===== config.mk =====
export PLATFORM = ihp-sg13g2
export DESIGN_NAME = prog_loader
export DESIGN_NICKNAME = d
export VERILOG_FILES = /design/src/rtl/prog_loader.sv
export SDC_FILE = /design/constraint.sdc
export NUM_CORES = 1
export LEC_CHECK = 0
export BUFFER_PORTS_ARGS = -buffer_cell sg13g2_buf_2
export CORE_ASPECT_RATIO = 1.2
export CORE_MARGIN = 22
export CORE_UTILIZATION = 60
export CTS_CLUSTER_DIAMETER = 100
export DETAILED_ROUTE_END_ITERATION = 12
export PLACE_DENSITY = 0.9
export REMOVE_ABC_BUFFERS = 1
export SLEW_MARGIN = 20
export SYNTH_ARGS = -nofsm -noshare
export SYNTH_HDL_FRONTEND = slang
export SYNTH_SLANG_ARGS = --single-unit

===== constraint.sdc =====
create_clock -name Clk -period 4.4 [get_ports Clk]
set_input_delay 1.32 -clock Clk [delete_from_list [all_inputs] [get_ports Clk]]
set_output_delay 1.32 -clock Clk [all_outputs]
set_load 0.02 [all_outputs]

===== src/rtl/prog_loader.sv =====
// Program loader: streams bytes from a valid/ready source into RAM over the MFA/MOC
// handshake, or reads the RAM back and compares it in verify mode.
module prog_loader #(
    parameter int unsigned ADDR_W  = 9,
    parameter int unsigned LANES   = 1,
    parameter logic [7:0]  PAD     = 8'h00,
    parameter int unsigned TIMEOUT = 64
) (
    input  logic                 Clk,
    input  logic                 Clear,
    input  logic                 Start,
    input  logic                 Mode,
    input  logic [ADDR_W-1:0]    Base,
    input  logic [ADDR_W:0]      Len,
    input  logic [7:0]           In_data,
    input  logic                 In_valid,
    output logic                 In_ready,
    output logic                 MFA,
    output logic                 RW,
    output logic [ADDR_W-1:0]    MAR,
    output logic [8*LANES-1:0]   MDR_out,
    input  logic [8*LANES-1:0]   MDR_in,
    input  logic                 MOC,
    output logic                 Busy,
    output logic                 Done,
    output logic [1:0]           Err,
    output logic [ADDR_W-1:0]    Err_addr,
    output logic [ADDR_W:0]      Count
);

    localparam int unsigned LW = (LANES > 1) ? $clog2(LANES) : 1;
    localparam int unsigned TW = $clog2(TIMEOUT + 1);
    localparam logic [ADDR_W:0] LanesCnt = (ADDR_W + 1)'(LANES);
    localparam logic [LW-1:0]   LastLane = LW'(LANES - 1);
    localparam logic [TW-1:0]   LastWait = TW'(TIMEOUT - 1);

    typedef enum logic [1:0] {StIdle, StFill, StMem, StFin} state_e;

    state_e               state;
    logic                 mode_q;
    logic [ADDR_W:0]      len_q;
    logic [ADDR_W:0]      acc_q;
    logic [ADDR_W:0]      count_q;
    logic [ADDR_W-1:0]    addr_q;
    logic [LW-1:0]        lane_cnt;
    logic [8*LANES-1:0]   lane_reg;
    logic [TW-1:0]        wait_cnt;
    logic [1:0]           err_q;
    logic [ADDR_W-1:0]    err_addr_q;
    logic                 done_q;

    logic [ADDR_W:0]      remaining;
    logic [ADDR_W:0]      valid_lanes;
    logic                 mm_found;
    logic [LW-1:0]        mm_lane;

    // Descending scan so the lowest mismatching lane (lowest address) wins.
    always_comb begin
        remaining   = len_q - count_q;
        valid_lanes = (remaining > LanesCnt) ? LanesCnt : remaining;
        mm_found    = 1'b0;
        mm_lane     = '0;
        for (int i = int'(LANES) - 1; i >= 0; i--) begin
            if (((ADDR_W + 1)'(i) < valid_lanes) &&
                (MDR_in[8*(int'(LANES)-1-i) +: 8] != lane_reg[8*(int'(LANES)-1-i) +: 8])) begin
                mm_found = 1'b1;
                mm_lane  = LW'(i);
            end
        end
    end

    always_ff @(posedge Clk) begin
        if (!Clear) begin
            state      <= StIdle;
            mode_q     <= 1'b0;
            len_q      <= '0;
            acc_q      <= '0;
            count_q    <= '0;
            addr_q     <= '0;
            lane_cnt   <= '0;
            lane_reg   <= '0;
            wait_cnt   <= '0;
            err_q      <= 2'b00;
            err_addr_q <= '0;
            done_q     <= 1'b0;
        end else begin
            done_q <= 1'b0;
            unique case (state)
                StIdle: begin
                    if (Start) begin
                        mode_q     <= Mode;
                        len_q      <= Len;
                        addr_q     <= Base;
                        acc_q      <= '0;
                        count_q    <= '0;
                        err_q      <= 2'b00;
                        err_addr_q <= '0;
                        lane_cnt   <= '0;
                        lane_reg   <= {LANES{PAD}};
                        state      <= (Len == '0) ? StFin : StFill;
                    end
                end
                StFill: begin
                    if (In_valid) begin
                        for (int i = 0; i < int'(LANES); i++) begin
                            if (lane_cnt == LW'(i)) lane_reg[8*(int'(LANES)-1-i) +: 8] <= In_data;
                        end
                        acc_q <= acc_q + 1'b1;
                        if (lane_cnt == LastLane || (acc_q + 1'b1) == len_q) begin
                            lane_cnt <= '0;
                            wait_cnt <= '0;
                            state    <= StMem;
                        end else begin
                            lane_cnt <= lane_cnt + 1'b1;
                        end
                    end
                end
                StMem: begin
                    if (MOC) begin
                        if (mode_q && mm_found) begin
                            err_q      <= 2'b01;
                            err_addr_q <= addr_q + ADDR_W'(mm_lane);
                            state      <= StFin;
                        end else begin
                            count_q <= count_q + valid_lanes;
                            addr_q  <= addr_q + ADDR_W'(LANES);
                            if ((count_q + valid_lanes) < len_q) begin
                                lane_reg <= {LANES{PAD}};
                                state    <= StFill;
                            end else begin
                                state <= StFin;
                            end
                        end
                    end else if (wait_cnt == LastWait) begin
                        err_q      <= 2'b10;
                        err_addr_q <= addr_q;
                        state      <= StFin;
                    end else begin
                        wait_cnt <= wait_cnt + 1'b1;
                    end
                end
                StFin: begin
                    done_q <= 1'b1;
                    state  <= StIdle;
                end
                default: state <= StIdle;
            endcase
        end
    end

    assign In_ready = (state == StFill);
    assign MFA      = (state == StMem);
    assign RW       = (state == StMem) ? mode_q : 1'b1;
    assign MAR      = addr_q;
    assign MDR_out  = lane_reg;
    assign Busy     = (state != StIdle);
    assign Done     = done_q;
    assign Err      = err_q;
    assign Err_addr = err_addr_q;
    assign Count    = count_q;

endmodule


===== ihp-sg13g2_excerpts/config.mk =====
# Some lines of ihp-sg13g2/config.mk
# The design's config.mk overrides what is set with ?=.
export DONT_USE_CELLS += \
sg13g2_lgcp_1 \
sg13g2_sighold \
sg13g2_slgcp_1 \
sg13g2_dfrbp_2
export CORE_MARGIN ?= 17.5
export PLACE_DENSITY ?= 0.65
export MIN_ROUTING_LAYER    ?= Metal2
export MAX_ROUTING_LAYER    ?= Metal5

===== ihp-sg13g2_excerpts/tech.lef =====
# Some lines of ihp-sg13g2/lef/sg13g2_tech.lef
LAYER Metal2
  TYPE ROUTING ;
  DIRECTION VERTICAL ;
  PITCH 0.48 ;
  WIDTH 0.20 ;
END Metal2
LAYER Metal3
  TYPE ROUTING ;
  DIRECTION HORIZONTAL ;
  PITCH 0.42 ;
  WIDTH 0.20 ;
END Metal3
LAYER Metal4
  TYPE ROUTING ;
  DIRECTION VERTICAL ;
  PITCH 0.48 ;
  WIDTH 0.20 ;
END Metal4
LAYER Metal5
  TYPE ROUTING ;
  DIRECTION HORIZONTAL ;
  PITCH 0.42 ;
  WIDTH 0.20 ;
END Metal5
# Some lines of ihp-sg13g2/lef/sg13g2_stdcell.lef
SITE CoreSite
  CLASS CORE ;
  SIZE 0.48 BY 3.78 ;
END CoreSite

===== ihp-sg13g2_excerpts/setRC.tcl =====
# Some lines of ihp-sg13g2/setRC.tcl
# kohm/um and pF/um, for estimates until the routed wires are extracted.
set_layer_rc -layer Metal2 -resistance 2.53519E-03 -capacitance 1.69121E-04
set_layer_rc -layer Metal3 -resistance 1.54329E-03 -capacitance 1.82832E-04
set_layer_rc -layer Metal4 -resistance 6.31424E-04 -capacitance 1.66454E-04
set_layer_rc -layer Metal5 -resistance 6.84051E-04 -capacitance 8.57431E-05
set_wire_rc -signal -resistance 2.07259E-03 -capacitance 1.73072E-04
set_wire_rc -clock -resistance 2.48603E-03 -capacitance 1.44812E-04

===== ihp-sg13g2_excerpts/cells.lib =====
/* Excerpt of the cell library that the flow read, with its values unchanged. It holds, for a
   selection of cell families, the type with the most total area after synthesis of run 1. Some
   cells of the worst setup path after layout of run 1 are included. Some of that path's arcs have
   their delay table, in full. Of an arc's conditions, only those that set its delay on the path are
   kept. The other tables are samples, cut to their first index points. Everything else is left out.
   */
/* ihp-sg13g2/lib/sg13g2_stdcell_typ_1p20V_25C.lib */
library (sg13g2_stdcell_typ_1p20V_25C) {
  delay_model : table_lookup;
  capacitive_load_unit (1,pf);
  leakage_power_unit : "1pW";
  time_unit : "1ns";
  voltage_unit : "1V";
  input_threshold_pct_fall : 50;
  input_threshold_pct_rise : 50;
  nom_temperature : 25;
  nom_voltage : 1.2;
  output_threshold_pct_fall : 50;
  output_threshold_pct_rise : 50;
  slew_lower_threshold_pct_fall : 20;
  slew_lower_threshold_pct_rise : 20;
  slew_upper_threshold_pct_fall : 80;
  slew_upper_threshold_pct_rise : 80;
  operating_conditions (sg13g2_stdcell_typ_1p20V_25C) {
    process : 1;
    temperature : 25;
    voltage : 1.2;
  }
  lu_table_template (TIMING_DELAY_7x7ds1) {
    variable_1 : input_net_transition;
    variable_2 : total_output_net_capacitance;
  }
  power_lut_template (passive_POWER_7x1ds1) {
    variable_1 : input_transition_time;
  }
  cell (sg13g2_a21oi_1) {
    area : 9.072;
    cell_leakage_power : 114.477;
    pin (Y) {
      direction : "output";
      function : "!((A1*A2)+B1)";
      max_capacitance : 0.3;
    }
    pin (A1) {
      direction : "input";
      capacitance : 0.00301392;
    }
    pin (A2) {
      direction : "input";
      capacitance : 0.00304949;
    }
    pin (B1) {
      direction : "input";
      capacitance : 0.00287829;
    }
  }
  cell (sg13g2_dfrbpq_1) {
    area : 48.9888;
    cell_leakage_power : 510.516;
    pin (Q) {
      direction : "output";
      function : "IQ";
      max_capacitance : 0.3;
    }
    pin (CLK) {
      direction : "input";
      capacitance : 0.00276968;
      internal_power () {
        rise_power (passive_POWER_7x1ds1) {
          index_1 ("0.0186, 0.0966");
          values ( \
            "0.0110468, 0.0106605" \
          );
        }
      }
    }
    pin (D) {
      direction : "input";
      capacitance : 0.00141962;
    }
    pin (RESET_B) {
      direction : "input";
      capacitance : 0.00508666;
    }
    ff (IQ,IQN) {
      clear : "RESET_B'";
      clocked_on : "CLK";
      next_state : "D";
    }
  }
  cell (sg13g2_mux2_1) {
    area : 18.144;
    cell_leakage_power : 246.339;
    pin (X) {
      direction : "output";
      function : "(!S*A0)+(S*A1)";
      max_capacitance : 0.3;
    }
    pin (A0) {
      direction : "input";
      capacitance : 0.00278055;
    }
    pin (A1) {
      direction : "input";
      capacitance : 0.00288461;
    }
    pin (S) {
      direction : "input";
      capacitance : 0.00505031;
    }
  }
  cell (sg13g2_nor2_1) {
    area : 7.2576;
    cell_leakage_power : 82.9235;
    pin (Y) {
      direction : "output";
      function : "!(A+B)";
      max_capacitance : 0.3;
      timing () {
        related_pin : "B";
        timing_sense : negative_unate;
        timing_type : combinational;
        cell_fall (TIMING_DELAY_7x7ds1) {
          index_1 ("0.0186, 0.0966, 0.174, 0.3294, 0.6408, 1.263, 2.5074");
          index_2 ("0.001, 0.0234, 0.039, 0.0648, 0.108, 0.18, 0.3");
          values ( \
            "0.0219387, 0.0737406, 0.108211, 0.165142, 0.260506, 0.419373, 0.68405", \
            "0.0431965, 0.119781, 0.157191, 0.215366, 0.310773, 0.469518, 0.734276", \
            "0.0545436, 0.154157, 0.198188, 0.261703, 0.359724, 0.518755, 0.783124", \
            "0.0688692, 0.205559, 0.262306, 0.339533, 0.449556, 0.615191, 0.880689", \
            "0.0873237, 0.280785, 0.358076, 0.459941, 0.597672, 0.790102, 1.0737", \
            "0.10902, 0.384406, 0.495475, 0.63532, 0.822689, 1.06863, 1.40788", \
            "0.131103, 0.515321, 0.67762, 0.882984, 1.14255, 1.48329, 1.92656" \
          );
        }
      }
    }
    pin (A) {
      direction : "input";
      capacitance : 0.00304068;
    }
    pin (B) {
      direction : "input";
      capacitance : 0.00291906;
    }
  }
  cell (sg13g2_o21ai_1) {
    area : 9.072;
    cell_leakage_power : 126.64;
    pin (Y) {
      direction : "output";
      function : "!((A1+A2)*B1)";
      max_capacitance : 0.3;
    }
    pin (A1) {
      direction : "input";
      capacitance : 0.00337155;
    }
    pin (A2) {
      direction : "input";
      capacitance : 0.0033406;
    }
    pin (B1) {
      direction : "input";
      capacitance : 0.00320963;
    }
  }
  cell (sg13g2_xnor2_1) {
    area : 14.5152;
    pin (Y) {
      direction : "output";
      function : "!(A^B)";
      max_capacitance : 0.3;
      timing () {
        related_pin : "B";
        timing_sense : positive_unate;
        timing_type : combinational;
        when : "A";
        cell_rise (TIMING_DELAY_7x7ds1) {
          index_1 ("0.0186, 0.0966, 0.174, 0.3294, 0.6408, 1.263, 2.5074");
          index_2 ("0.001, 0.0234, 0.039, 0.0648, 0.108, 0.18, 0.3");
          values ( \
            "0.0680719, 0.134896, 0.177704, 0.248856, 0.36832, 0.567506, 0.899342", \
            "0.100331, 0.168662, 0.211868, 0.283028, 0.402285, 0.601294, 0.933372", \
            "0.121679, 0.190904, 0.234317, 0.305513, 0.424818, 0.623668, 0.955764", \
            "0.151833, 0.223555, 0.266759, 0.337825, 0.457747, 0.656362, 0.988317", \
            "0.193827, 0.272249, 0.315637, 0.386263, 0.505466, 0.704191, 1.03646", \
            "0.248798, 0.339586, 0.384086, 0.45566, 0.573466, 0.77121, 1.1025", \
            "0.320612, 0.432492, 0.480335, 0.552726, 0.672576, 0.87284, 1.20327" \
          );
        }
      }
    }
    pin (A) {
      direction : "input";
      capacitance : 0.00562179;
    }
    pin (B) {
      direction : "input";
      capacitance : 0.00508831;
    }
  }
}

Word level (Yosys, flattened, before mapping)
Index checks and enable logic that the tools add are counted. W data, S select, Z words.

Flip-flop bits (word level): 70. Bits of input ports: 41. Output and inout port bits: 43. Logic and storage cells: 105.

$add $sub $neg: 6. Magnitude comparators: 3. Equal/unequal tests: 17. Mux-type cells: 49. Bitwise operators: 1. Reduce and logical (&&, ||, !) cells: 17.

Operators with widths (number): $mux W9 (7); $mux W10 (5); $mux W8 (6); $pmux W10 S2 (2); $pmux W9 S2 (2); $mux W7 (4); $mux W2 (12); $pmux W8 S3 (1); $pmux W7 S2 (1); $ne A2 B2 Y1 const B (6); $reduce_and A4 Y1 (3); $add A10 B1 Y10 const B (1); $add A10 B10 Y10 (1); $eq A10 B10 Y1 (1); $gt A10 B1 Y1 const B (1); $logic_not A10 Y1 (1); $lt A1 B10 Y1 const A (1); $lt A10 B10 Y1 (1); $sub A10 B10 Y10 (1); $add A9 B1 Y9 const B (1); $ne A8 B8 Y1 (1); $pmux W2 S4 (1); $reduce_bool A2 Y1 (4); $add A7 B1 Y7 const B (1); other kinds (19) (28).

Depth between registers and ports, before layout
Gate-level depths: netlist of run 1.

Word-level depth: 10. Gate-level depth with buffers: 15. Mapped depth without buffers: 11.

Least setup slack after synthesis of run 1
OpenSTA, ideal clock, no wires.

Path kind: in2reg. Start: input MDR_in[4]. End: register lane_reg[0] (netlist: MDR_out[0]). Library setup time: 0.122 ns. Arrival time: 2.347 ns. Data required time: 4.278 ns. Path slack: 1.932 ns. Stages on the path: 9. Path buffers: 2. Cell sequence: xnor2_1 nand4_1 o21ai_1 nor2_1 or2_1 buf_2 a221oi_1 buf_4 mux2_1.

Longest elaborated chain between the ends: 6.

RTL lines: start: declaration (line 22) `input logic [8*LANES-1:0] MDR_in,`; $ne A8 B8 Y1 (line 65) `(MDR_in[8*(int'(LANES)-1-i) +: 8] != lane_reg[8*(int'(LANES)-1-i) +: 8])) begin`; $logic_and A1 B1 Y1 (line 64) `if (((ADDR_W + 1)'(i) < valid_lanes) &&`; $mux W1 (line 64); $logic_and A1 B1 Y1 (line 120) `if (mode_q && mm_found) begin`; $ne A2 B2 Y1 (no line); $reduce_and A7 Y1 (no line); end signal: assignment (line 99) `lane_reg <= {LANES{PAD}};`; end signal: indexed assignment (line 106) `if (lane_cnt == LW'(i)) lane_reg[8*(int'(LANES)-1-i) +: 8] <= In_data;`; end signal: assignment (line 128) `lane_reg <= {LANES{PAD}};`; end: declaration (line 46) `logic [8*LANES-1:0] lane_reg;`.

No other way between the ends. A chain may end at the register's enable or synchronous reset.

Worst setup path in the final report of run 1
Start: input MDR_in[1]. End: register lane_reg[7] (netlist: MDR_out[7]).

The elaborated chain is that of the path after synthesis.

Use of the excerpt's cells after synthesis of run 1
Cells by type: dfrbpq_1 (number 59, area 2890.3 um^2); a21oi_1 (number 39, area 353.8 um^2); mux2_1 (number 19, area 344.7 um^2); o21ai_1 (number 38, area 344.7 um^2); nor2_1 (number 43, area 312.1 um^2); xnor2_1 (number 13, area 188.7 um^2); types not in the excerpt (29) (number 272, area 2584.8 um^2); total (number 483, area 7019.2 um^2).

Slew, load and delay along the final worst setup path of run 1
Extracted parasitics: loads include the wires, and delays are computed at the effective capacitance, not at the whole load.

Path kind: in2reg. Arrival at the input port: 1.3200 ns.

Arc by arc: buf_2 (pins A->X, transitions rise->rise, input wire delay 0.0000 ns, slew at the input 0.0001 ns, load 0.0092 pF, cell delay 0.0596 ns); xnor2_1 (pins B->Y, transitions rise->rise, input wire delay 0.0001 ns, slew at the input 0.0290 ns, load 0.0057 pF, cell delay 0.0864 ns); nand4_1 (pins D->Y, transitions rise->fall, input wire delay 0.0001 ns, slew at the input 0.0786 ns, load 0.0084 pF, cell delay 0.1628 ns); o21ai_1 (pins A2->Y, transitions fall->rise, input wire delay 0.0001 ns, slew at the input 0.1290 ns, load 0.0059 pF, cell delay 0.1338 ns); nor2_1 (pins B->Y, transitions rise->fall, input wire delay 0.0000 ns, slew at the input 0.1060 ns, load 0.0265 pF, cell delay 0.1315 ns); or2_1 (pins A->X, transitions fall->fall, input wire delay 0.0002 ns, slew at the input 0.1040 ns, load 0.0226 pF, cell delay 0.1871 ns); a221oi_1 (pins B2->Y, transitions fall->rise, input wire delay 0.0001 ns, slew at the input 0.0871 ns, load 0.0591 pF, cell delay 0.6475 ns); mux2_1 (pins S->X, transitions rise->fall, input wire delay 0.0010 ns, slew at the input 0.7776 ns, load 0.0052 pF, cell delay 0.2945 ns).

Arrival time: 3.0248 ns. Data required time: 4.6058 ns. Path slack: 1.5810 ns.

==> flow_summary.toml, run 1 <==
[synthesis]
synth_cell_types = 35
synth.mux.area_fraction_pct = 4.91
syn_area_um2 = 7020
synth_xor_area_share_pct = 3.52
synth-compound-area-share_pct = 15.8
yosysSeqAreaShare_pct = 41.2
synthFlopType = "dfrbpq_1"
synth_warnings = 1
yosys.area_share.simple_pct = 27.0
syn_area_per_cell_um2 = 14.5
ys_seq_elements = 59
synthCells = 483
yosys.area.top_type = "dfrbpq_1"
synth_comb_area_leader = "simple AND/OR/NAND/NOR gates"
synth_top_area_share_pct = 41.2
synth_area_leaders = "dfrbpq_1 41%, a21oi_1 5.0%, mux2_1 4.9%"

[route]
avgRoutedWirePerCell_um = 23.4
via_per_inst = 6.00
first_pass_iters = 4
wl_um = 14800
drt_iter0_markers = 237
ant_nets = 0
drc_errors = 0
route.vias.total = 3780

[run]
maxCapViolations = 0

[critical_path]
cp_data_required_time_ns = 4.61
r2r_slack_ns = 1.63
timing.rr.start = "Count[1]"
reg2regPathDepth = 12
r2r-end = "MDR_out[7]"
criticalPathCategory = "input pin to register"
arrival_ns = 3.02
setup.worst_path.end = "MDR_out[7]"
path_max_fanout = 8
cp-end-kind = "register"
startpoint = "MDR_in[1]"
startpoint_type = "input pin"

[clock_network]
clk_pin_slew_ns = 0.03
cts_resized = 0
tritoncts = "built"
root_buffer = "buf_4"
ctsHoldBuffers = 0
cts_setup_buffers = 0
clkLatencyLatePin_ns = 0.33
numCtsBuffers = 17
clock_sinks = 59
h-tree-depth = 4
cts_buffer_depth = 2

[finish]
layout-drive-gt1-share_pct = 17.6
fill_cells = 552
area_growth_syn_to_layout_pct = 19.9
n_antenna_cell = 0
finalNetCount = 668

[floorplan]
chipHeight_um = 162
row_count = 31
dieArea_um2 = 23200
core_um2 = 11500
start_util_pct = 60.9
io-pin-count = 84
tap-cell-count = 0
die_x_um = 143

[power_and_ir_drop]
p_leak_nw = 240
max-vdd-ir-drop_uv = 1990
p_switching_mw = 0.301
p_int_mw = 1.12
power.density_nw_per_um2 = 169
clockPowerShare_pct = 30.5
p_comb_share_pct = 15.0
power_mw = 1.43
p_sw_share_pct = 21.1
seqPwrFrac_pct = 54.5

[run_status]
status = "finished with violations"
violations = "fanout limit"

[placed_design]
hpwl_um = 11600
gp_congestion = 0.536
place.port_buffers = 83

[sta]
min_period_ns = 2.82
fin_tns_setup_ns = 0
slew_violations = 0
drv_fanout = 1
slew-limit-headroom_pct = 69.0
tightest_slew_ns = 0.778
fmax_ghz = 0.355
clock_skew_ns = 0.00388
hold_violations = 0
setup_viol_count_final = 0
rsz0062_at_grt = "false"
finalCritPeriodShare_pct = 64.1

[hold_path]
timing.hold.worst.start = "wait_cnt[6]"
min-delay-path-class = "register to register"
holdPathStages = 2

[global_route]
grt_max_degree = 17
antenna_found_initial = 0
grt_pass1_vias = 3653
grt_pass1_wl_um = 23000
grtUsageTotal_pct = 8.90
gr-total-overflow = 0
[per-stage QoR]
stage / setup WS [ns] / cells / hold WS, ns / instance area, µm² / utilization [%]
floorplan: 1.53 / 495 / 0.265 / 7030 / -
global placement: 1.39 / 608 / 0.276 / 8000 / 69.3
detailed placement: 1.28 / 608 / 0.289 / 8000 / 69.3
finish: 1.58 / 630 / 0.295 / 8420 / 73.0
global route: 1.41 / 630 / 0.312 / 8420 / 73.0
CTS: 1.62 / 630 / 0.297 / 8420 / 73.0
[cell usage in the layout (no fill, tap or decap), types with 18 or more instances in the layout]
master,netlist,routed
nand2_1,36,36
mux2_1,19,19
and2_1,29,29
a21oi_1,39,39
tiehi,1,59
buf_1,32,30
buf_2,7,83
nor2_1,43,43
o21ai_1,38,38
inv_1,18,23
dfrbpq_1,59,59
a22oi_1,18,18
[worst max-delay path: stages]
cell and delay (ns):
buf_2 0.06, xnor2_1 0.09, nand4_1 0.16, o21ai_1 0.13, nor2_1 0.13, or2_1 0.19
a221oi_1 0.65, mux2_1 0.29
[cell usage after synthesis, types with 2 or more instances]
master / n
mux2_1: 19
xnor2_1: 13
and3_1: 14
xor2_1: 4
and2_1: 29
a21o_1: 8
inv_1: 18
o21ai_1: 38
nand2b_1: 17
and4_1: 2
nand4_1: 7
nor3_1: 12
buf_8: 2
buf_4: 5
a221oi_1: 7
a21oi_1: 39
dfrbpq_1: 59
nand3_1: 17
buf_1: 32
nor4_1: 4
nor2_1: 43
nor2b_1: 11
nor2b_2: 4
nand3b_1: 2
nand2_2: 2
a22oi_1: 18
nand2_1: 36
buf_2: 7
or2_1: 8
[layout make-up]
cell class / instances / area [µm²] / area share (%)
timing repair buffer: 113 / 971 / 11.5
multi-input combinational: 358 / 3600 / 42.8
clock buffer: 17 / 392 / 4.66
clock inverter: 5 / 27.2 / 0.323
tie: 59 / 428 / 5.09
sequential: 59 / 2890 / 34.3
inverter: 19 / 105 / 1.25
[flip-flops by register name, summed over array words and instances, names as in the netlist]
signal    cells
Done          1
Err_addr      9
len_q        10
Count        10
Err           2
mode_q        1
MDR_out       8
MAR           9
wait_cnt      7
state         2
[power groups by stage]
stage / sequential (mW) / clock (mW) / combinational (mW)
floorplan: 0.788 / 0 / 0.130
global placement: 0.783 / 0 / 0.202
CTS: 0.777 / 0.440 / 0.212
detailed placement: 0.784 / 0 / 0.209
finish: 0.777 / 0.434 / 0.214
global route: 0.779 / 0.461 / 0.234
[cells by family after synthesis]
logic type / Yosys count
simple gates: 211
compound gates: 111
buf+inv: 65
flops: 59
mux: 19
xor+xnor: 17
other cells: 1
[worst min path at each step]
| stage | to | slack, ns |
|---|---|---|
| 2_1_floorplan | wait_cnt[5] | 0.26 |
| 3_3_place_gp | wait_cnt[5] | 0.28 |
| 3_5_place_dp | Err_addr[8] | 0.29 |
| 4_1_cts | wait_cnt[6] | 0.30 |
| 5_1_grt | Err_addr[8] | 0.31 |
| 6_report | wait_cnt[6] | 0.30 |
[per-layer routing]
metal | wire (µm) | track usage [%] | part of all wire (%) | vias up
Metal1 | - | - | - | 1928
Metal2 | 8480 | 25.7 | 57 | 1672
Metal5 | 0 | 0 | 0 | -
Metal4 | 727 | 0.0810 | 4.9 | 0
Metal3 | 5550 | 11.5 | 38 | 180
Power figures use the tool's default switching activity.
==> inputs of run 2 (changes only) <==
- ABC_AREA: default -> 1
- CORE_UTILIZATION: 60 -> 55
- PLACE_DENSITY: 0.9 -> 0.85
- clock period: 4.4 -> 2.6 ns (I/O delays scaled with it)
==> run 2 against run 1 <==
The flow still finishes with violations (fanout limit). Clock power increased by 70%. Flip-flop and latch count unchanged. Synthesized cell count decreased by 2.7%. Design area decreased by 3.0%. Clock skew increased by 0.00095 ns. Power increased by 120%. Critical path depth increased by 21. Combinational power increased to 4.0 times the previous value. Sequential power increased by 100%. Cell count increased by 3.0%. Critical path type is now register to register.
==> flow_summary.toml, run 2 <==
[run_status]
status = "finished with violations"
violations = "fanout limit"

[global_route]
grt_max_degree = 17
gr-total-overflow = 0
top_usage_layer = "Metal2"
grtUsageTotal_pct = 8.34
use_metal3_pct = 11.5
grt_pass1_wl_um = 21400
grt_pass1_vias = 3346
use_metal4_pct = 0
metal2_usage_pct = 23.2
antenna_found_initial = 0

[power_and_ir_drop]
seqPwrFrac_pct = 49.4
p_comb_share_pct = 27.3
max-vdd-ir-drop_uv = 7640
power_mw = 3.17
power.density_nw_per_um2 = 388
p_switching_mw = 0.905
p_leak_nw = 256
p_int_mw = 2.26
p_sw_share_pct = 28.6
clockPowerShare_pct = 23.3

[synthesis]
synthCells = 470
synth_top_area_share_pct = 44.3
synth_cell_types = 30
syn_area_per_cell_um2 = 13.9
yosys.area.top_type = "dfrbpq_1"
yosys.cell_count.top_type = "nand2_1"
synthFlopType = "dfrbpq_1"
synth_area_leaders = "dfrbpq_1 44%, nand2_1 8.8%, a21oi_1 8.1%"
ys_seq_elements = 59
synthTopCellsByCount = "79 x nand2_1, 59 x dfrbpq_1, 58 x a21oi_1, 51 x nor2_1, 45 x inv_1"
synth_warnings = 1
yosysSeqAreaShare_pct = 44.3
syn_area_um2 = 6520

[finish]
area_growth_syn_to_layout_pct = 25.3
fill_cells = 581
layout-drive-gt1-share_pct = 21.9
multiInputGateArea_um2 = 3100
n_antenna_cell = 0
final_cell_mix = "85 x buf_2, 79 x nand2_1, 59 x tiehi"
layout_commonest_cell = "buf_2"
seq_area_um2 = 2900
instances_no_fill = 649
finalNetCount = 687

[placed_design]
hpwl_um = 11100
place.port_buffers = 83
gp_congestion = 0.538
place_inst = 616
place_ws_ns = 0.108

[critical_path]
startpoint_type = "register"
r2r_slack_ns = 0.16
path_max_fanout = 8
crit_top_cell = "nand2_2"
reg2regPathDepth = 29
setup.worst_path.end = "MDR_out[3]"
cp_data_required_time_ns = 2.80
arrival_ns = 2.64
max_stage_delay_ns = 0.23
criticalPathCategory = "register to register"
slowest_stage = "dfrbpq_2"
r2r-end = "MDR_out[3]"
timing.rr.start = "Count[2]"
cp-end-kind = "register"
startpoint = "Count[2]"

[sta]
slew-limit-headroom_pct = 90.1
setup_viol_count_final = 0
fin_tns_setup_ns = 0
fmax_ghz = 0.410
clock_skew_ns = 0.00482
finalCritPeriodShare_pct = 93.7
slew_violations = 0
fin_ws_ns = 0.164
tightest_slew_ns = 0.248
hold_violations = 0
hold_slack_ns = 0.277
min_period_ns = 2.44
drv_fanout = 1

[hold_path]
timing.hold.worst.start = "wait_cnt[6]"
min-delay-path-class = "register to register"
holdPathStages = 2

[clock_network]
h-tree-depth = 4
cts_buffer_depth = 2
tritoncts = "built"
clk_pin_slew_ns = 0.03
clock_sinks = 59
clkLatencyLatePin_ns = 0.33
numCtsBuffers = 17
root_buffer = "buf_4"

[floorplan]
start_util_pct = 56.2
dieArea_um2 = 23400
row_count = 31
tap-cell-count = 0
core_um2 = 11600
io-pin-count = 84
die_x_um = 143
chipHeight_um = 163

[route]
drt_iter0_markers = 218
first_pass_iters = 5
ant_nets = 0
drc_errors = 0
route.vias.total = 3544
wl_um = 14100
avgRoutedWirePerCell_um = 21.7
via_per_inst = 5.46

[run]
maxCapViolations = 0
==> run 2: routing by layer <==
metal | vias up | routed length [µm]
Metal2 | 1566 | 7890
Metal1 | 1866 | -
Metal5 | - | 0
Metal4 | 0 | 682
Metal3 | 112 | 5510
==> run 2: layout make-up <==
class / count / area share (%)
clock buffer: 17 / 4.80
clock inverter: 5 / 0.333
inverter: 48 / 3.36
multi-input combinational: 340 / 37.9
sequential: 59 / 35.5
tie: 59 / 5.24
timing repair buffer: 121 / 12.8
==> run 2: metrics by stage <==
stage / cell area [µm²] / utilization, %
floorplan: 6680 / -
detailed placement: 7630 / 65.8
CTS: 8050 / 69.4
finish: 8160 / 70.5
global placement: 7630 / 65.8
global route: 8160 / 70.5
==> run 2: cells by family (layout without fill, tap and decap cells) <==
| family | after synthesis | in the layout | share of synthesized area (%) |
|---|---|---|---|
| and+or+nand+nor | 215 | 215 | 27.5 |
| AOI/OAI and AO/OA | 100 | 100 | 14.3 |
| buffers and inverters | 70 | 191 | 8.16 |
| DFF | 59 | 59 | 44.3 |
| xor gates and xnor gates | 25 | 25 | 5.57 |
| other | 1 | 59 | 0.111 |
==> run 2: what timing repair did <==
item | CTS | global route
hold buffers | 0 | 0
setup endpoints to repair | 0 | 9
setup buffers | 0 | 11
resized for setup | 0 | 12
==> run 2: critical path, delay by kind of cell (launching register included) <==
family | cells | cell delay, ns
compound gates | 1 | 0.10
buf+inv | 2 | 0.23
xor+xnor | 1 | 0.16
simple gates | 25 | 1.62
flops | 1 | 0.23
==> run 2: worst min-delay path by stage <==
| stage | to |
|---|---|
| after floorplan | wait_cnt[6] |
| after global routing | wait_cnt[6] |
| final | wait_cnt[6] |
| after CTS | wait_cnt[6] |
| after detailed placement | wait_cnt[6] |
| after global placement | wait_cnt[6] |
==> run 2: power by group through the flow <==
| stage | Combinational [mW] | Clock, mW | Sequential (mW) |
|---|---|---|---|
| after floorplan | 0.472 | 0 | 1.62 |
| after global placement | 0.820 | 0 | 1.57 |
| after detailed placement | 0.845 | 0 | 1.57 |
| after CTS | 0.850 | 0.749 | 1.56 |
| after global routing | 0.959 | 0.783 | 1.58 |
| final | 0.866 | 0.737 | 1.56 |
==> inputs of run 3 (changes only) <==
- PLACE_DENSITY: 0.85 -> 0.8
==> run 3 against run 2 <==
The flow still finishes with violations (fanout limit). Design area increased by 0.84%. Critical path depth decreased by 3. Utilization increased by 0.60 points. Power increased by 0.27%. Count of clock-buffer cells in the layout unchanged. Combinational power increased by 2%. Clock skew increased by 0.00055 ns. Die area unchanged. Highest routed layer is now Metal5. First-iteration DRC count decreased by 0.46%. Critical endpoint is now MDR_out[4].
==> flow_summary.toml, run 3 (synthesis gave the netlist of run 2 again) <==
[sta]
min_period_ns = 2.48
tightest_slew_ns = 0.281
drv_fanout = 1
slew-limit-headroom_pct = 88.8
hold_violations = 0
setup_viol_count_final = 0
slew_violations = 0
fmax_ghz = 0.403
clock_skew_ns = 0.00537
finalCritPeriodShare_pct = 95.4

[finish]
fill_cells = 585
finalNetCount = 695
instances_no_fill = 657
postLayoutCellArea_um2 = 8230
layout-drive-gt1-share_pct = 22.5
area_growth_syn_to_layout_pct = 26.3
fin_util_pct = 71.1
final_cell_mix = "86 x buf_2, 74 x nand2_1, 59 x tiehi"
n_antenna_cell = 0
layout_commonest_cell = "buf_2"

[critical_path]
path_max_fanout = 5
crit_top_cell = "nand2_2"
startpoint_type = "register"
cp-end-kind = "register"
arrival_ns = 2.69
cp_data_required_time_ns = 2.81
criticalPathCategory = "register to register"
max_stage_delay_ns = 0.19
slowest_stage = "dfrbpq_1"
r2r_slack_ns = 0.12

[route]
wl_um = 14400
routed-wl-metal3_um = 5480
first_pass_iters = 4
wl_metal2_um = 8100
wl_metal4_um = 835
drc_errors = 0
via_per_inst = 5.43
route.vias.total = 3565
ant_nets = 0
avgRoutedWirePerCell_um = 22.0
drt_iter0_markers = 217

[power_and_ir_drop]
p_leak_nw = 252
power.density_nw_per_um2 = 386
power_mw = 3.18
max-vdd-ir-drop_uv = 6750

[placed_design]
hpwl_um = 11300
place.port_buffers = 83
dpl_cell_area_um2 = 7630
place_inst = 616
gp_congestion = 0.551

[floorplan]
tap-cell-count = 0
chipHeight_um = 163
dieArea_um2 = 23400
start_util_pct = 56.2
core_um2 = 11600
die_x_um = 143
io-pin-count = 84
row_count = 31

[clock_network]
tritoncts = "built"
clk_pin_slew_ns = 0.03
cts_buffer_depth = 2
ctsHoldBuffers = 0
root_buffer = "buf_4"
numCtsBuffers = 17
h-tree-depth = 4
clock_sinks = 59
clkLatencyLatePin_ns = 0.33

[run_status]
status = "finished with violations"
violations = "fanout limit"

[global_route]
grtUsageTotal_pct = 8.60
grt_pass1_vias = 3483
antenna_found_initial = 0
gr-total-overflow = 0
grt_pass1_wl_um = 22000
grt_max_degree = 17

[run]
maxCapViolations = 0

[hold_path]
min-delay-path-class = "register to register"
[run 3: cell type report]
| cell class | count | area, µm² | area share [%] |
|---|---|---|---|
| clock buffers | 17 | 392 | 4.76 |
| clock inverters | 5 | 27.2 | 0.331 |
| inverters | 48 | 278 | 3.37 |
| multi-input cells | 340 | 3120 | 37.9 |
| flip-flops and latches | 59 | 2900 | 35.2 |
| tie cells | 59 | 428 | 5.20 |
| repair buffers | 129 | 1090 | 13.3 |
[run 3: power by group]
part	internal [mW]	switching (mW)
clock network	0.468	0.265
logic	0.330	0.551
registers	1.47	0.0920
total	2.27	0.908
[run 3: final timing paths]
check                    from          end  depth (start not counted)
hold reg to reg   wait_cnt[6]  wait_cnt[6]                          2
setup / recovery     len_q[3]   MDR_out[4]                         26
setup reg to reg     len_q[3]   MDR_out[4]                         26
hold / removal    wait_cnt[6]  wait_cnt[6]                          2
[run 3: through the flow]
stage               hold WS (ns)  TNS (ns)  worst slack [ns]
finish                     0.278         0             0.119
global route               0.300    -0.214           -0.0546
CTS                        0.278         0            0.0481
detailed placement         0.270         0             0.105
global placement           0.266         0             0.240
floorplan                  0.255         0            0.0365
[run 3: routing by layer]
| layer | share of wire (%) | vias up | track usage, % |
|---|---|---|---|
| Metal2 | 56 | 1538 | 23.8 |
| Metal4 | 5.8 | 2 | 0.161 |
| Metal3 | 38 | 147 | 11.9 |
| Metal1 | - | 1878 | - |
| Metal5 | 0.19 | - | 0 |
[run 3: critical path, delay by kind of cell (launching register included)]
family          cells  cell delay, ns
compound gates      2            0.22
flops               1            0.19
buf+inv             3            0.22
simple gates       20            1.57
xor+xnor            1            0.15
[run 3: what timing repair did]
action,CTS,global route
endpoints found under the setup margin,0,9
setup buffers,0,19
resized for setup,0,18
